### src/rtl/motors_pkg.sv
// Shared definitions for the navigation FSM and the motor driver.
// Latency: n/a (types, constants and a pure decode function only).
// Backpressure: n/a.
package motors_pkg;

    // Navigation state encoding; the motor driver may decode these directly.
    typedef enum logic [2:0] {
        ST_PARK   = 3'd0,
        ST_FWD    = 3'd1,
        ST_STOP   = 3'd2,
        ST_BACK   = 3'd3,
        ST_TURN_L = 3'd4,
        ST_TURN_R = 3'd5,
        ST_HALT   = 3'd6
    } nav_state_t;

    // One-hot motor commands.
    localparam logic [4:0] DIR_FORWARD  = 5'b00001;
    localparam logic [4:0] DIR_IDLE     = 5'b00010;
    localparam logic [4:0] DIR_BACKWARD = 5'b00100;
    localparam logic [4:0] DIR_LEFT     = 5'b01000;
    localparam logic [4:0] DIR_RIGHT    = 5'b10000;

    // Turn-side flag values used in alternating mode.
    localparam logic SIDE_RIGHT = 1'b0;
    localparam logic SIDE_LEFT  = 1'b1;

    // Motor command is a pure function of the state.
    function automatic logic [4:0] dir_of_state(input nav_state_t s);
        logic [4:0] d;
        case (s)
            ST_FWD:    d = DIR_FORWARD;
            ST_BACK:   d = DIR_BACKWARD;
            ST_TURN_L: d = DIR_LEFT;
            ST_TURN_R: d = DIR_RIGHT;
            default:   d = DIR_IDLE;
        endcase
        return d;
    endfunction

endpackage

### src/rtl/nav_timer.sv
// Loadable down-counter; expire is high while the count is zero.
// Latency: load takes effect on the next clkin edge; expire is combinational from the count.
// Backpressure: none. Ports: clkin, reset (async active-low), load, load_val in; expire out.
module nav_timer #(
    parameter int TIMER_W = 16
) (
    input  logic               clkin,
    input  logic               reset,
    input  logic               load,
    input  logic [TIMER_W-1:0] load_val,
    output logic               expire
);

    logic [TIMER_W-1:0] count_q;
    logic [TIMER_W-1:0] count_d;

    // Load wins over counting; the count parks at zero until reloaded.
    always_comb begin
        count_d = count_q;
        if (load) begin
            count_d = load_val;
        end else if (count_q != '0) begin
            count_d = count_q - TIMER_W'(1);
        end
    end

    always_ff @(posedge clkin or negedge reset) begin
        if (!reset) begin
            count_q <= '0;
        end else begin
            count_q <= count_d;
        end
    end

    assign expire = (count_q == '0);

endmodule

### src/rtl/motors_nav_fsm.sv
// Obstacle-avoidance navigation FSM: forward, stop, back off, turn, retry, halt on too many retries.
// Latency: outputs are registered-state decodes; input changes act on the next clkin edge.
// Backpressure: none. Ports: clkin, reset (async active-low), enable, obstacle, clear_fault in; direction[4:0], retries[3:0], fault out.
module motors_nav_fsm
    import motors_pkg::*;
#(
    parameter int STOP_CYCLES = 4,
    parameter int BACK_CYCLES = 8,
    parameter int TURN_CYCLES = 8,
    parameter int MAX_RETRIES = 3,
    parameter int TURN_MODE   = 0,
    parameter int TIMER_W     = 16
) (
    input  logic       clkin,
    input  logic       reset,
    input  logic       enable,
    input  logic       obstacle,
    input  logic       clear_fault,
    output logic [4:0] direction,
    output logic [3:0] retries,
    output logic       fault
);

    localparam logic [TIMER_W-1:0] STOP_LOAD = TIMER_W'(STOP_CYCLES - 1);
    localparam logic [TIMER_W-1:0] BACK_LOAD = TIMER_W'(BACK_CYCLES - 1);
    localparam logic [TIMER_W-1:0] TURN_LOAD = TIMER_W'(TURN_CYCLES - 1);
    localparam logic [3:0]         RETRY_MAX = 4'(MAX_RETRIES);

    nav_state_t         state_q, state_d;
    logic [3:0]         retries_q, retries_d;
    logic               side_q, side_d;
    logic               tmr_load;
    logic [TIMER_W-1:0] tmr_val;
    logic               tmr_expire;
    logic [3:0]         retries_inc;
    logic               turn_right;

    nav_timer #(
        .TIMER_W (TIMER_W)
    ) u_timer (
        .clkin    (clkin),
        .reset    (reset),
        .load     (tmr_load),
        .load_val (tmr_val),
        .expire   (tmr_expire)
    );

    // Saturating increment of the attempt counter.
    assign retries_inc = (retries_q >= RETRY_MAX) ? RETRY_MAX : retries_q + 4'd1;
    // Fixed-right mode ignores the side flag entirely.
    assign turn_right  = (TURN_MODE == 0) || (side_q == SIDE_RIGHT);

    always_comb begin
        state_d   = state_q;
        retries_d = retries_q;
        side_d    = side_q;
        tmr_load  = 1'b0;
        tmr_val   = '0;

        if (state_q == ST_HALT) begin
            // HALT outranks enable: only clear_fault gets out.
            if (clear_fault) begin
                state_d   = ST_PARK;
                retries_d = 4'd0;
            end
        end else if (!enable) begin
            // Parking abandons any running timer; it is reloaded on the next timed entry.
            state_d = ST_PARK;
        end else begin
            case (state_q)
                ST_PARK: begin
                    state_d   = ST_FWD;
                    retries_d = 4'd0;
                end
                ST_FWD: begin
                    if (obstacle) begin
                        state_d  = ST_STOP;
                        tmr_load = 1'b1;
                        tmr_val  = STOP_LOAD;
                    end
                end
                ST_STOP: begin
                    if (!obstacle) begin
                        state_d   = ST_FWD;
                        retries_d = 4'd0;
                    end else if (tmr_expire) begin
                        state_d  = ST_BACK;
                        tmr_load = 1'b1;
                        tmr_val  = BACK_LOAD;
                    end
                end
                ST_BACK: begin
                    if (tmr_expire) begin
                        state_d  = turn_right ? ST_TURN_R : ST_TURN_L;
                        tmr_load = 1'b1;
                        tmr_val  = TURN_LOAD;
                        if (TURN_MODE != 0) begin
                            side_d = ~side_q;
                        end
                    end
                end
                ST_TURN_L, ST_TURN_R: begin
                    if (tmr_expire) begin
                        if (!obstacle) begin
                            state_d   = ST_FWD;
                            retries_d = 4'd0;
                        end else begin
                            retries_d = retries_inc;
                            if (retries_inc == RETRY_MAX) begin
                                state_d = ST_HALT;
                            end else begin
                                state_d  = ST_BACK;
                                tmr_load = 1'b1;
                                tmr_val  = BACK_LOAD;
                            end
                        end
                    end
                end
                default: begin
                    state_d = ST_PARK;
                end
            endcase
        end
    end

    always_ff @(posedge clkin or negedge reset) begin
        if (!reset) begin
            state_q   <= ST_PARK;
            retries_q <= 4'd0;
            side_q    <= SIDE_RIGHT;
        end else begin
            state_q   <= state_d;
            retries_q <= retries_d;
            side_q    <= side_d;
        end
    end

    assign direction = dir_of_state(state_q);
    assign retries   = retries_q;
    assign fault     = (state_q == ST_HALT);

endmodule
### config.mk
export PLATFORM = asap7
export DESIGN_NAME = motors_nav_fsm
export DESIGN_NICKNAME = d
export VERILOG_FILES = /design/src/rtl/motors_pkg.sv /design/src/rtl/nav_timer.sv /design/src/rtl/motors_nav_fsm.sv
export SDC_FILE = /design/constraint.sdc
export NUM_CORES = 1
export LEC_CHECK = 0
export ABC_AREA = 1
export CORE_UTILIZATION = 50
export CORNER = BC
export DETAILED_ROUTE_END_ITERATION = 8
export DONT_BUFFER_PORTS = 1
export MAX_ROUTING_LAYER = M5
export PLACE_DENSITY_LB_ADDON = 0.05
export SYNTH_ARGS = -nofsm -noshare
export SYNTH_HDL_FRONTEND = slang
export SYNTH_SLANG_ARGS = --single-unit
### constraint.sdc
# times in ps, capacitances in fF
create_clock -name clkin -period 750 [get_ports clkin]
set_clock_uncertainty 20 [all_clocks]
set_input_delay 75 -clock clkin [delete_from_list [all_inputs] [get_ports clkin]]
set_output_delay 75 -clock clkin [all_outputs]
set_load 5 [all_outputs]
==> flow_summary_export.csv <==
group,metric,value,unit
synth,syn_area_per_cell,0.136,um2
finish,nets,200,
clocking,post-cts-setup-buffers,0,
global_routing,grt_max_degree,22,
timing,maxSlewHeadroom,77.4,%
routing,wl_m3,181,um
timing,worst_pin_slew,72.3,ps
finish,fin_util,59.0,%
finish,seq_area,7.96,um2
setup_path,critPathCaptureType,"flop",
synth,synth_xor_area_share,4.15,%
place,gp_congestion,0.550,
routing,drtAntennaViolNets,0,
timing,rsz0062_at_grt,"false",
global_routing,grt_pass1_wl,621,um
setup_path,critPathSlowestCell,"DFFASRHQNx1",
timing,finalCritPeriodShare,36.7,%
place,dp_hpwl,287,um
setup_path,worstPathMaxFanout,10,
clocking,clk_pin_slew,29,ps
global_routing,grt_overflow,0,
place,placed_cell_area,25.3,um2
clocking,cts_tree,"built",
synth,syn_area,23.2,um2
synth,synthCells,171,
setup_path,r2r_start,"u_timer.count_q[0]",
routing,route.vias.total,1442,
clocking,clock_sinks,21,
synth,synth_compound_area_share,16.1,%
setup_path,arrival,277,ps
floorplan,fp-row-count,24,
global_routing,grt_pass1_vias,1415,
finish,antenna_cells,0,
finish,finish.instance_area,25.8,um2
floorplan,io_pins,15,
power_and_ir_drop,power.density,9990,nW/um2
synth,yosys_warnings,1,
setup_path,cp_common_cell,"NAND2x2",
clocking,clockRootBuffer,"BUFx2",
timing,slew_violations,0,
routing,drcViolationCount,0,
global_routing,track_usage,8.17,%
finish,area_growth,11.2,%
setup_path,cp_cell_sequence,"NAND2x2, NOR2x2, NAND2x2, NOR3x2, NAND2x2, AOI21x1, BUFx12f, NOR3x1",
synth,ys_types,27,
finish,fin_cells,242,
clocking,cts_hold_buffers,1,
setup_path,max_stage_delay,62,ps
clocking,cts_resized,0,
setup_path,critPathTopFamily,"simple AND/OR/NAND/NOR gates",
synth,synth_fa_ha_area_share,0,%
clocking,htreeDepth,1,
routing,dr.pass1.iters,2,
setup_path,reg2reg_slack,475,ps
timing,period_minus_slack,275,ps
finish,layout_common_cells,"INVx1 (23), DFFASRHQNx1 (21), TIEHIx1 (21)",
floorplan,core-area,43.7,um2
routing,drtIter0Drc,26,
routing,route.m4.wl,34,um
clocking,clockBufferDepth,2,
setup_path,startpoint_type,"flop",
setup_path,path_buf_inv,1,
hold_path,hold_class,"primary input to async pin",
place,dp_cells,237,
routing,wl_per_cell,1.47,um
clocking,clock_latency,36,ps
run_status,outcome,"completed",
synth,synth_seq_area_share,34.3,%
synth,ys_seq_elements,21,
setup_path,required,752,ps
floorplan,start_util,53.1,%
power_and_ir_drop,ir_drop,1590,uV
finish,mostFrequentLayoutCell,"INVx1",
floorplan,die-area,77.7,um2
routing,totalWireLength,356,um
job,cap_violations,0,
timing,setup_viol,0,
setup_path,crit_type,"flop to flop",
timing,finalSetupTns,0,ps
finish,fillers,235,
finish,drive_above_1_share,22.2,%
routing,vias_per_cell,5.96,
timing,hold_viol,0,
synth,synth-simple-area-share,37.6,%
synth,synth_comb_area_leader,"simple AND/OR/NAND/NOR gates",
place,port_buffers,0,
setup_path,crit_path_start,"u_timer.count_q[0]",
power_and_ir_drop,power.leakage,12.9,nW
routing,wl_m2,133,um
clocking,cts_made_buffers,3,
floorplan,die_w,8.81,um
timing,fmax,3630,MHz
finish,multiInputGateArea,13.4,um2
floorplan,die_h,8.81,um
## power by group
part | leakage [nW] | internal [mW] | switching (mW)
clock | 0.359 | 0.0145 | 0.0136
sequential | 2.27 | 0.0582 | 0.0246
combinational | 10.3 | 0.0632 | 0.0840
## cell usage after synthesis (all sizes together)
library cell	number	area (um2)
DFFASRHQN	21	7.96
AND2	7	0.612
AO21	13	1.14
NOR3	8	1.68
AND4	2	0.204
NAND3	4	0.642
TIEHI	1	0.0437
OAI21	11	1.28
OR3	1	0.0875
OR4	2	0.204
AND3	3	0.262
XOR2	5	0.802
NOR2	24	2.45
AOI21	7	0.816
TIELO	1	0.0437
INV	26	1.22
BUF	4	0.496
XNOR2	1	0.160
NAND2	25	2.60
OA21	5	0.510
## registers in the layout, indices dropped and copies added (netlist names)
register and count:
state_q 3, retries 2, u_timer.count_q 16
## cell type report
class / count / area share [%]
flip-flops and latches: 21 / 30.8
clock buffers: 4 / 1.75
tie cells: 23 / 3.90
repair buffers: 2 / 1.30
inverters: 26 / 4.74
well taps: 48 / 5.42
multi-input cells: 118 / 52.1
## logic make-up after synthesis
kind of cell           after synthesis
XOR/XNOR                             6
AND/OR/NAND/NOR                     76
other                                2
flip-flops                          21
buffers and inverters               30
AO/OA/AOI/OAI                       36
## metal layers
metal	vias to the layer above	global-route usage (%)	share of wire, %
M7	-	-	0
M6	0	-	0
M5	0	1.78	1.7
M4	11	2.34	9.6
M3	62	13.2	51
M2	809	13.1	37
M1	560	-	-
## final timing paths
kind | cells after the start | end
worst min register to register | 2 | u_timer.count_q[6]
min in group clkin | 2 | u_timer.count_q[2]
worst min-delay path | 1 | u_timer.count_q[2]
worst max register to register | 8 | u_timer.count_q[14]
worst max-delay path | 8 | u_timer.count_q[14]
max in group asynchronous | 1 | state_q[2]
## through the flow
stage | setup WS (ps) | total power, mW | hold slack [ps]
final | 475 | 0.258 | 25.2
after global routing | 465 | 0.268 | 25.0
after CTS | 477 | 0.260 | 25.6
after detailed placement | 483 | 0.231 | 29.1
after global placement | 455 | 0.228 | 29.6
after floorplan | 504 | 0.222 | 27.3
(Power assumes the default switching activity.)
